--- src/rtl/overlay_out_collector.sv ---
// rtl/overlay_out_collector.sv - capture FIFO with frame tagging and overflow flag for the overlay result stream
module overlay_out_collector #(
  parameter int DATA_WIDTH = 16,
  parameter int PE_NUM     = 8,
  parameter int DEPTH      = 16
) (
  input  logic                      clk,
  input  logic                      rst,
  input  logic                      din_v,
  input  logic [2*DATA_WIDTH-1:0]   din,
  input  logic                      flush,
  output logic                      m_valid,
  output logic [2*DATA_WIDTH-1:0]   m_data,
  output logic                      m_last,
  input  logic                      m_ready,
  output logic [$clog2(DEPTH):0]    count,
  output logic                      overflow,
  input  logic                      ovf_clr
);

  localparam int WW = 2 * DATA_WIDTH;
  localparam int AW = $clog2(DEPTH);
  localparam int CW = AW + 1;
  localparam int BW = $clog2(PE_NUM);
  localparam logic [CW-1:0] FULL_CNT  = CW'(DEPTH);
  localparam logic [BW-1:0] LAST_BEAT = BW'(PE_NUM - 1);

  // Each entry carries the word plus its end-of-frame tag in the top bit
  logic [WW:0]    mem [DEPTH];
  logic [AW-1:0]  wr_ptr;
  logic [AW-1:0]  rd_ptr;
  logic [BW-1:0]  beat;
  logic [WW:0]    head;
  logic           full;
  logic           pop;
  logic           push;
  logic           drop;

  // Handshake decode; a pop on a full FIFO frees the slot for the incoming word
  always_comb begin
    full = (count == FULL_CNT);
    pop  = m_valid & m_ready;
    push = din_v & (~full | pop) & ~flush;
    drop = din_v & full & ~pop & ~flush;
  end

  // First-word-fall-through output, gated so stale memory never shows
  always_comb begin
    head    = mem[rd_ptr];
    m_valid = (count != '0);
    m_data  = m_valid ? head[WW-1:0] : '0;
    m_last  = m_valid ? head[WW] : 1'b0;
  end

  // Storage array; contents are intentionally left unreset
  always_ff @(posedge clk) begin
    if (push) begin
      mem[wr_ptr] <= {(beat == LAST_BEAT), din};
    end
  end

  // Pointers, occupancy and frame position; beat advances even on dropped words
  always_ff @(posedge clk or negedge rst) begin
    if (!rst) begin
      wr_ptr <= '0;
      rd_ptr <= '0;
      count  <= '0;
      beat   <= '0;
    end else if (flush) begin
      wr_ptr <= '0;
      rd_ptr <= '0;
      count  <= '0;
      beat   <= '0;
    end else begin
      if (push) begin
        wr_ptr <= wr_ptr + 1'b1;
      end
      if (pop) begin
        rd_ptr <= rd_ptr + 1'b1;
      end
      if (push && !pop) begin
        count <= count + 1'b1;
      end else if (pop && !push) begin
        count <= count - 1'b1;
      end
      if (din_v) begin
        beat <= (beat == LAST_BEAT) ? '0 : beat + 1'b1;
      end
    end
  end

  // Sticky overflow flag; a drop in the same cycle as a clear keeps it set
  always_ff @(posedge clk or negedge rst) begin
    if (!rst) begin
      overflow <= 1'b0;
    end else if (drop) begin
      overflow <= 1'b1;
    end else if (ovf_clr) begin
      overflow <= 1'b0;
    end
  end

endmodule
--- config.mk ---
export PLATFORM = ihp-sg13g2
export DESIGN_NAME = overlay_out_collector
export DESIGN_NICKNAME = d
export VERILOG_FILES = /design/src/rtl/overlay_out_collector.sv
export SDC_FILE = /design/constraint.sdc
export NUM_CORES = 1
export LEC_CHECK = 0
export BUFFER_PORTS_ARGS = -buffer_cell sg13g2_buf_2
export CAP_MARGIN = 40
export CORE_ASPECT_RATIO = 1.4
export CORE_UTILIZATION = 50
export DETAILED_ROUTE_END_ITERATION = 6
export PLACE_DENSITY_LB_ADDON = 0.3
export SETUP_SLACK_MARGIN = 0.15
export SLEW_MARGIN = 20
export SYNTH_ARGS = -nofsm -noshare
export SYNTH_HDL_FRONTEND = slang
export SYNTH_SLANG_ARGS = --single-unit
--- constraint.sdc ---
create_clock -name clk -period 3.3 [get_ports clk]
set_clock_uncertainty 0.1 [all_clocks]
set_input_delay 0.165 -clock clk [delete_from_list [all_inputs] [get_ports clk]]
set_output_delay 0.165 -clock clk [all_outputs]
set_load 0.005 [all_outputs]
==> results of run 1 <==
-- layer usage --
metal	GRT usage	up-vias
Metal5	0	-
Metal4	0.0004659	2
Metal3	0.1393	189
Metal2	0.2450	7061
Metal1	-	7718
-- where the power goes --
part / total, mW / switching, mW / internal, mW
Clock: 6.36 / 2.05 / 4.31
Combinational: 3.00 / 1.21 / 1.79
Sequential: 9.91 / 0.219 / 9.69
-- area by class of cell --
type                    instances  area [um2]
flip-flops and latches        545       26700
repair buffers                335        2914
inverters                       3       16.33
tie cells                     528        3832
fillers                      4284       37320
clock buffers                  98        4445
multi-input cells             947       17500
clock inverters                 1       5.443
-- flip-flops by register name (all words and copies together) (netlist names) --
register  count
count         5
rd_ptr        4
overflow      1
mem         528
beat          3
wr_ptr        4
-- worst reg2reg max path, stage delays in order, from the launching register on --
cell	delay, ns
dfrbpq_1	0.23
nor4_2	0.37
nand2_2	0.14
buf_1	0.16
buf_1	0.16
nand4_1	0.21
buf_1	0.20
buf_1	0.33
mux2_1	0.24
-- final timing paths --
path | depth (start not counted) | slack (ns) | endpoint | startpoint
max in group asynchronous | 4 | 2.31 | beat[0] | rst
worst min-delay path | 4 | 0.07 | overflow | m_ready
worst max-delay path | 7 | 0.88 | m_data[11] | rd_ptr[2]
min in group asynchronous | 2 | 0.31 | overflow | rst
worst max register to register | 8 | 1.04 | mem[14][23] | count[0]
worst min register to register | 2 | 0.18 | mem[13][32] | mem[13][32]
-- timing repair --
action,in CTS,in global routing
setup buffers,0,0
hold buffers,32,0
endpoints found under the hold margin,81,0
-- logic make-up after synthesis --
kind of cell              synth area share
AOI/OAI and AO/OA                  0.01809
DFF                                 0.5699
buffers and inverters              0.05639
xor gates and xnor gates          0.004028
other                            0.0001549
and+or+nand+nor                    0.02912
muxes                               0.3223
-- cells in the mapped netlist --
cell type / n / share of area
nand4_1: 7 / 0.0016
nand2_1: 53 / 0.0082
nand2b_1: 5 / 0.00097
a21o_1: 1 / 0.00027
nand3_1: 12 / 0.0023
mux2_1: 555 / 0.21
nor3_1: 2 / 0.00039
inv_1: 3 / 0.00035
nor4_2: 1 / 0.00046
nor3_2: 2 / 0.00070
a221oi_1: 1 / 0.00031
and3_1: 5 / 0.0014
o21ai_1: 51 / 0.0099
tiehi: 1 / 0.00015
mux4_1: 132 / 0.11
xnor2_1: 5 / 0.0015
buf_8: 55 / 0.028
buf_4: 26 / 0.0081
nor2_2: 2 / 0.00046
xor2_1: 8 / 0.0025
a21oi_1: 37 / 0.0072
dfrbpq_1: 545 / 0.57
buf_1: 86 / 0.013
nor2_1: 19 / 0.0029
buf_16: 1 / 0.00097
or3_1: 2 / 0.00054
a22oi_1: 2 / 0.00046
nor2b_1: 40 / 0.0077
nand2_2: 2 / 0.00046
buf_2: 31 / 0.0060
or4_1: 3 / 0.00093
-- through the flow --
step	total power, mW	setup WS, ns	hold WS [ns]	cell area [um2]
after floorplan	12.19	1.936	0.1620	50670
after global placement	12.93	1.097	0.1714	50440
after detailed placement	12.97	1.075	0.1777	50440
after CTS	19.33	0.7950	0.01634	55410
after global routing	19.80	0.6502	0.03422	55410
final	19.27	0.8847	0.07472	55410
==> metrics, run 1 <==
crit path cell chain=buf_1 > buf_1 > buf_1 > buf_1 > a21oi_1 > o21ai_1 > buf_2; setup TNS=0 ns; grt total ovfl=0; Final Util=0.5975; Max stage delay on crit path=0.34 ns; synth unique cells=31; Fin. Hold Viols=0; crit share post-route=0.7319; IO buf count=77; FMAX=414.0 MHz; status=complete, but fails checks; first-pass GRT wire length=126.8 mm; Routed wire per std cell=34.23 um; # resized after CTS=0; Num CTS Buffers=86; Metal3 routed WL=34.22 mm; Worst Hold Class=input pin to register; Antenna Cells=0; RSZ-0062 raised after global routing=no; largest net degree at the start of global routing=17; Syn Std Cell Area=~0.047 mm2; Setup violations, final=0; die width=~290 um; Crit path required time=3.03 ns; CP Launch Type=register; Seq cells post-synth=about 550; most used cell along the critical path=buf_1; maximum vdd drop=5778 uV; commonest non-fill, non-tap cells in the layout=555 x mux2_1, 545 x dfrbpq_1, 528 x tiehi, 203 x buf_1, 132 x mux4_1; post-layout net count=2,484; # rows=between 90 and 100; Metal4 routed WL=1.239 mm; sequential share of the synthesized area=0.5699; H-tree levels=4; CP delay by family, top=buffers and inverters; Post-Syn Instances=1,695; vias in the first global route=16,370; starting density of the core=0.5052; P&R area growth vs syn=18.28%; Crit path arrival time=2.15 ns; Slew Limit Fails=0; Core Area=about 0.09 mm2; max-fanout violation count=1; total length of routed wires=84.11 mm; critical path type=register to primary output; Max-Cap Viols=0; die height=397.2 um; post-DR vias/cell=between 6 and 7; Highest Signal Layer=Metal5; clk slew on worst S/H paths=0.02 ns; vias=14,970; First DRT Iteration DRCs=749; CTS tree=built; yosys warns=1; Boundary Pins=78; CTS sink cnt=between 500 and 600; initial antenna violation count=0; First-pass DRT Iterations=5; Slew @ Worst Pin=0.8110 ns; Pwr per Cell Area=between 300 and 400 mW/mm2; clock network latency to the later pin of the worst-skew pair=about 0.33 ns; Cells after DPL=2,326; share of cells above drive strength 1=0.08344; failing checks=fanout limit; Worst path slowest cell=dfrbpq_1; syn avg cell area=between 20 and 30 um2; Slew HR=0.6766; GPL Wtd Cong=~0.47; DRT antenna net count=0; hpwl dp=61.79 mm; most common cell after layout, fill and taps aside=mux2_1; clk buf depth=3; Metal2 wire length=48.64 mm; CP Max Fanout=8; tap cell count=0; clk root buf=buf_16; worst path bufs/invs=5; Finished Layout Cells=2,457; Die Area=0.1167 mm2; gr usage total=0.09393; Min Clock Period, post-route=2.415 ns; DRC violation count after routing=0; static leakage=2753 nW; CP endpoint kind=primary output
Note: power is estimated with default switching activity, not from simulation.
==> run 2, diff against run 1 <==
Clock period 3.3 ns to 2.48 ns, I/O delays scaled along.
==> metrics, run 2 (synthesis results as in run 1) <==
status=complete, but fails checks; failing checks=fanout limit; Fin. Hold Viols=0 (unchanged); Power Total=25.68 mW (+33%); static leakage=2717 nW (-1.3%); clk buf depth=3 (unchanged); Min Clock Period, post-route=2.140 ns; Finished Layout Cells=2,477 (+0.81%); most common cell after layout, fill and taps aside=mux2_1; First-pass DRT Iterations=5 (unchanged); Worst path slowest cell=nand2_1; DRT antenna net count=0 (unchanged); post-DR vias/cell=6.048 (-0.73%); die width=293.7 um (unchanged); critical path type=register to primary output; die height=397.2 um (unchanged); gr usage total=0.09367 (-0.0002588); CP startpoint=count[2]; vias=14,980 (+0.080%); CTS tree=built; Core Area=0.09273 mm2 (unchanged); Antenna Cells=0 (unchanged); Clock power frac=0.329 (about the same); grt total ovfl=0 (unchanged); clk slew on worst S/H paths=0.02 ns (about the same); First DRT Iteration DRCs=697 (-6.9%); Worst Hold Class=input pin to register; Slew Limit Fails=0 (unchanged); largest registers=mem (528), count (5); vias in the first global route=16,520 (+0.92%); max FFs per register=528 (unchanged); maximum vdd drop=5979 uV (+3.5%); Pwr per Cell Area=461.0 mW/mm2 (+33%); CP Launch Type=register; Top reg by flops=mem; DRC violation count after routing=0 (unchanged); hpwl dp=62.27 mm (+0.77%); clk root buf=buf_16; worst path bufs/invs=4 (-1); Cells after DPL=2,344 (+0.77%); max-fanout violation count=1 (unchanged); Crit path required time=2.26 ns (-0.77 ns); post-layout net count=2,504 (+0.81%); Num CTS Buffers=86 (unchanged); setup TNS=0 ns (unchanged); Critical Path End=m_data[17]; FF-to-FF path depth=7 (-1); P&R area growth vs syn=18.93%; Sw Pwr=4.641 mW (+33%); Setup violations, final=0 (unchanged); Max stage delay on crit path=0.25 ns (-0.09 ns); post-CTS setup buffers=0 (unchanged); Hold Path Depth=4 (unchanged); clock network latency to the later pin of the worst-skew pair=0.33 ns (about the same); CP Max Fanout=8 (unchanged); share of cells above drive strength 1=0.09810 (+0.01467); RSZ-0062 raised after global routing=no; tap cell count=0 (unchanged); # rows=95 (unchanged); Slew @ Worst Pin=0.7307 ns (-0.08030 ns); Power Internal=21.04 mW (+33%); IO buf count=77 (unchanged); first-pass GRT wire length=126.7 mm (about the same); FF-to-FF End=mem[15][11]; crit path cell chain=nor4_2 > buf_1 > nand2_1 > nand2_1 > buf_4 > buf_2 > o21ai_1 > buf_2; H-tree levels=4 (unchanged); Routed wire per std cell=33.83 um (-1.2%); total length of routed wires=83.80 mm (-0.38%); FMAX=467.3 MHz; Net Sw Frac=0.1807 (about the same); WP depth=8 (+1); hold slack=0.06906 ns (-0.005656 ns); GPL Wtd Cong=0.4711 (about the same); Reg2Reg Launch Point=count[2]; commonest non-fill, non-tap cells in the layout=555 x mux2_1, 543 x dfrbpq_1, 528 x tiehi, 185 x buf_1, 132 x mux4_1; Slew HR=0.7086 (+0.03202); register-to-register setup slack=0.48 ns (-0.56 ns); Seq pwr share=0.513 (about the same); CTS sink cnt=545 (unchanged); crit share post-route=0.8629; Max-Cap Viols=0 (unchanged); starting density of the core=0.5052 (unchanged); Combinational Power Share=0.157 (about the same); Crit path arrival time=1.92 ns (-0.23 ns); Die Area=0.1167 mm2 (unchanged); largest net degree at the start of global routing=17 (unchanged); CP endpoint kind=primary output; initial antenna violation count=0 (unchanged); CP delay by family, top=buffers and inverters; Boundary Pins=78 (unchanged)
==> run 2: changes by cell type in the layout (fill, tap and decap cells not counted), sizes merged <==
cell / delta
dlygate4sd3: +2
buf: +18
==> run 2: power groups by stage <==
stage	sequential, mW	combinational, mW	clock [mW]
2_1_floorplan	13.1	3.08	0
3_3_place_gp	13.3	4.00	0
3_5_place_dp	13.3	4.02	0
4_1_cts	13.2	4.07	8.50
5_1_grt	13.2	4.35	8.80
6_report	13.2	4.04	8.46
==> run 2: worst register-to-register path, stage by stage, from the launching register on <==
cell	delay [ns]
dfrbpq_1	0.24
nor4_2	0.20
nand2_2	0.17
buf_1	0.17
nand4_1	0.11
buf_1	0.27
buf_1	0.38
mux2_1	0.25
==> run 2: layer usage <==
layer / global-route usage / up-vias / routed length (um)
Metal5: 0 / - / 0
Metal4: 0.0005376 / 0 / 998
Metal3: 0.1395 / 148 / 34240
Metal2: 0.2435 / 7078 / 48560
Metal1: - / 7756 / -
==> run 2: worst min path at each step <==
stage | from | endpoint
6_report | din_v | beat[0]
5_1_grt | din[8] | mem[10][8]
4_1_cts | din_v | beat[0]
3_5_place_dp | mem[5][32] | mem[5][32]
3_3_place_gp | mem[14][32] | mem[14][32]
2_1_floorplan | rst | beat[0]
==> run 2: final cells by class <==
type	instances	area, um2
fill	4364	37020
clock inverter	1	5.443
inverter	3	16.33
timing repair buffer	355	3213
multi-input combinational	947	17500
clock buffer	98	4445
sequential	545	26700
tie	528	3832
==> run 2: stage by stage <==
step	util	setup slack, ns	area (um2)
final	0.6008	0.3400	55710
after global routing	0.6008	0.1537	55710
after CTS	0.6007	0.1832	55700
after detailed placement	0.5467	0.4680	50700
after global placement	0.5467	0.5200	50700
after floorplan	-	1.116	50670
==> run 2: what timing repair did <==
action | in CTS | in global routing
hold buffers | 34 | 0
endpoints found under the hold margin | 96 | 0
endpoints found under the setup margin | 0 | 5
resized for setup | 0 | 4
==> run 3, diff against run 2 <==
Settings changed: CORE_ASPECT_RATIO 1.4 to not set.
Clock period 2.48 ns to 2.7 ns, I/O delays scaled along.
==> metrics, run 3 (synthesis results as in run 1) <==
Min Clock Period, post-route=around 2.3 ns; register-to-register setup slack=0.57 ns (+0.09 ns); hold slack=0.05790 ns (-0.01117 ns); Clock power frac=0.330 (about the same); Power Total=23.57 mW (-8.3%); static leakage=2707 nW (-0.37%); gr busiest metal=Metal2; post-layout net count=2,506 (+0.080%); Num CTS Buffers=86 (unchanged); Register Area=0.02670 mm2 (about the same); failing checks=fanout limit; clk slew on worst S/H paths=0.02 ns (about the same); gr usage total=0.09368 (about the same); RSZ-0062 raised after global routing=no; Pwr per Cell Area=423.5 mW/mm2 (-8.1%); P&R area growth vs syn=18.78%; crit share post-route=0.8409; hpwl dp=61.13 mm (-1.8%); First-pass DRT Iterations=4 (-1); clock network latency to the later pin of the worst-skew pair=0.33 ns (about the same); starting density of the core=0.5067 (+0.001487); first-pass GRT wire length=126.4 mm (-0.28%); # rows=80 (-16%); Multi-input gate area=0.01750 mm2 (unchanged); die width=341.1 um (+16%); CTS sink cnt=545 (unchanged); Hold Path Sink=mem[13][6]; Die Area=0.1163 mm2 (-0.26%); Net Sw Frac=0.1803 (-0.0003711); commonest non-fill, non-tap cells in the layout=555 x mux2_1, 545 x dfrbpq_1, 528 x tiehi, 207 x buf_1, 132 x mux4_1; max FFs per register=528 (unchanged); Routed wire per std cell=33.34 um (-1.4%); maximum vdd drop=7495 uV (+25%); largest net degree at the start of global routing=17 (unchanged); Slew @ Worst Pin=0.7419 ns (+0.01121 ns); DRC violation count after routing=0 (unchanged); IO buf count=77 (unchanged); fillers=4,313 (-1.2%); post-DR vias/cell=6.001 (-0.79%); Fin. Hold Viols=0 (unchanged); Combinational Power Share=0.156 (about the same); Top reg by flops=mem; Antenna Cells=0 (unchanged); GR Layer Usage Metal2=0.2348 (-0.008652); clk root buf=buf_16; grt Metal3 use=0.1476 (+0.008036); Setup violations, final=0 (unchanged); vias=14,880 (-0.71%); vias in the first global route=16,440 (-0.50%); total length of routed wires=82.65 mm (-1.4%); tap cell count=0 (unchanged); FF-to-FF End=mem[2][7]; Hold Path Depth=3 (-1); Reg2Reg Launch Point=count[2]; largest registers=mem (528), count (5); status=complete, but fails checks; Metal4 usage=0.0004351 (-0.0001025); Slew HR=0.7041 (-0.004470); DRT antenna net count=0 (unchanged); CTS tree=built; Hold Path Origin=din[6]; die height=341.1 um (-14%); GPL Wtd Cong=0.4661 (-1.1%); Power Internal=19.31 mW (-8.2%); grt total ovfl=0 (unchanged); Crit path arrival time=2.04 ns (+0.12 ns); Seq pwr share=0.514 (about the same); Boundary Pins=78 (unchanged); setup TNS=0 ns (unchanged); Slew Limit Fails=0 (unchanged); clk buf depth=3 (unchanged); CP Launch Type=register; critical path type=register to primary output; CP endpoint kind=primary output; max-fanout violation count=1 (unchanged); H-tree levels=4 (unchanged); share of cells above drive strength 1=0.08955 (-0.008550); FMAX=440.4 MHz; First DRT Iteration DRCs=690 (-1.0%); Sw Pwr=4.250 mW (-8.4%); Crit path required time=2.47 ns (+0.21 ns); # resized after CTS=0 (unchanged); most common cell after layout, fill and taps aside=mux2_1; initial antenna violation count=0 (unchanged); FF-to-FF path depth=7 (unchanged); CP Max Fanout=7 (-1); Max-Cap Viols=0 (unchanged); Worst Hold Class=input pin to register; Core Area=0.09246 mm2 (-0.29%)
run 3: cell count changes in the layout (fill, tap and decap cells not counted):
cell	change
dlygate4sd3_1	-1
buf_2	-17
buf_4	+1
buf_1	+22
buf_8	-3
dfrbpq_1	+2
dfrbpq_2	-2
run 3: worst max path at each step:
stage / start / endpoint / slack, ns / cells after the start
after detailed placement: flush / mem[2][14] / 0.57 / 7
after floorplan: count[0] / mem[9][10] / 1.34 / 10
after global routing: count[2] / m_data[11] / 0.19 / 6
after CTS: rd_ptr[1] / m_data[28] / 0.34 / 4
after global placement: flush / mem[2][14] / 0.60 / 7
final: rd_ptr[1] / m_data[28] / 0.43 / 4
run 3: power groups by stage:
stage / combinational (mW) / clock, mW / sequential [mW]
floorplan: 2.83 / 0 / 12.1
global placement: 3.64 / 0 / 12.2
detailed placement: 3.65 / 0 / 12.2
CTS: 3.71 / 7.82 / 12.1
global route: 3.96 / 8.12 / 12.2
finish: 3.67 / 7.78 / 12.1
run 3: area by class of cell:
class,count,share of cell area
repair buffers,357,0.05654
flip-flops and latches,545,0.4798
clock inverters,1,0.00009782
inverters,3,0.0002935
tie cells,528,0.06887
clock buffers,98,0.07989
multi-input cells,947,0.3145
run 3: routing by layer:
| layer | wire length, um | vias up |
|---|---|---|
| Metal1 | - | 7769 |
| Metal2 | 45760 | 6929 |
| Metal3 | 35820 | 178 |
| Metal4 | 1078 | 0 |
| Metal5 | 0 | - |
run 3: repair_timing:
action	4_1_cts	5_1_grt
hold buffers	33	0
setup buffers	0	0
hold endpoints to repair	103	0
run 3: metrics by stage:
stage	cells	area, um2	setup slack, ns	utilization
6_report	2479	55640	0.4296	0.6018
4_1_cts	2479	55640	0.3388	0.6018
2_1_floorplan	2222	50670	1.336	-
5_1_grt	2479	55640	0.1885	0.6018
3_5_place_dp	2347	50650	0.5697	0.5478
3_3_place_gp	2347	50650	0.5995	0.5478
run 3: worst max-delay path, cell delays in order, from the launching register on:
cell      delay, ns
dfrbpq_1       0.31
buf_1          0.21
nand2_1        0.57
o21ai_1        0.44
buf_2          0.17
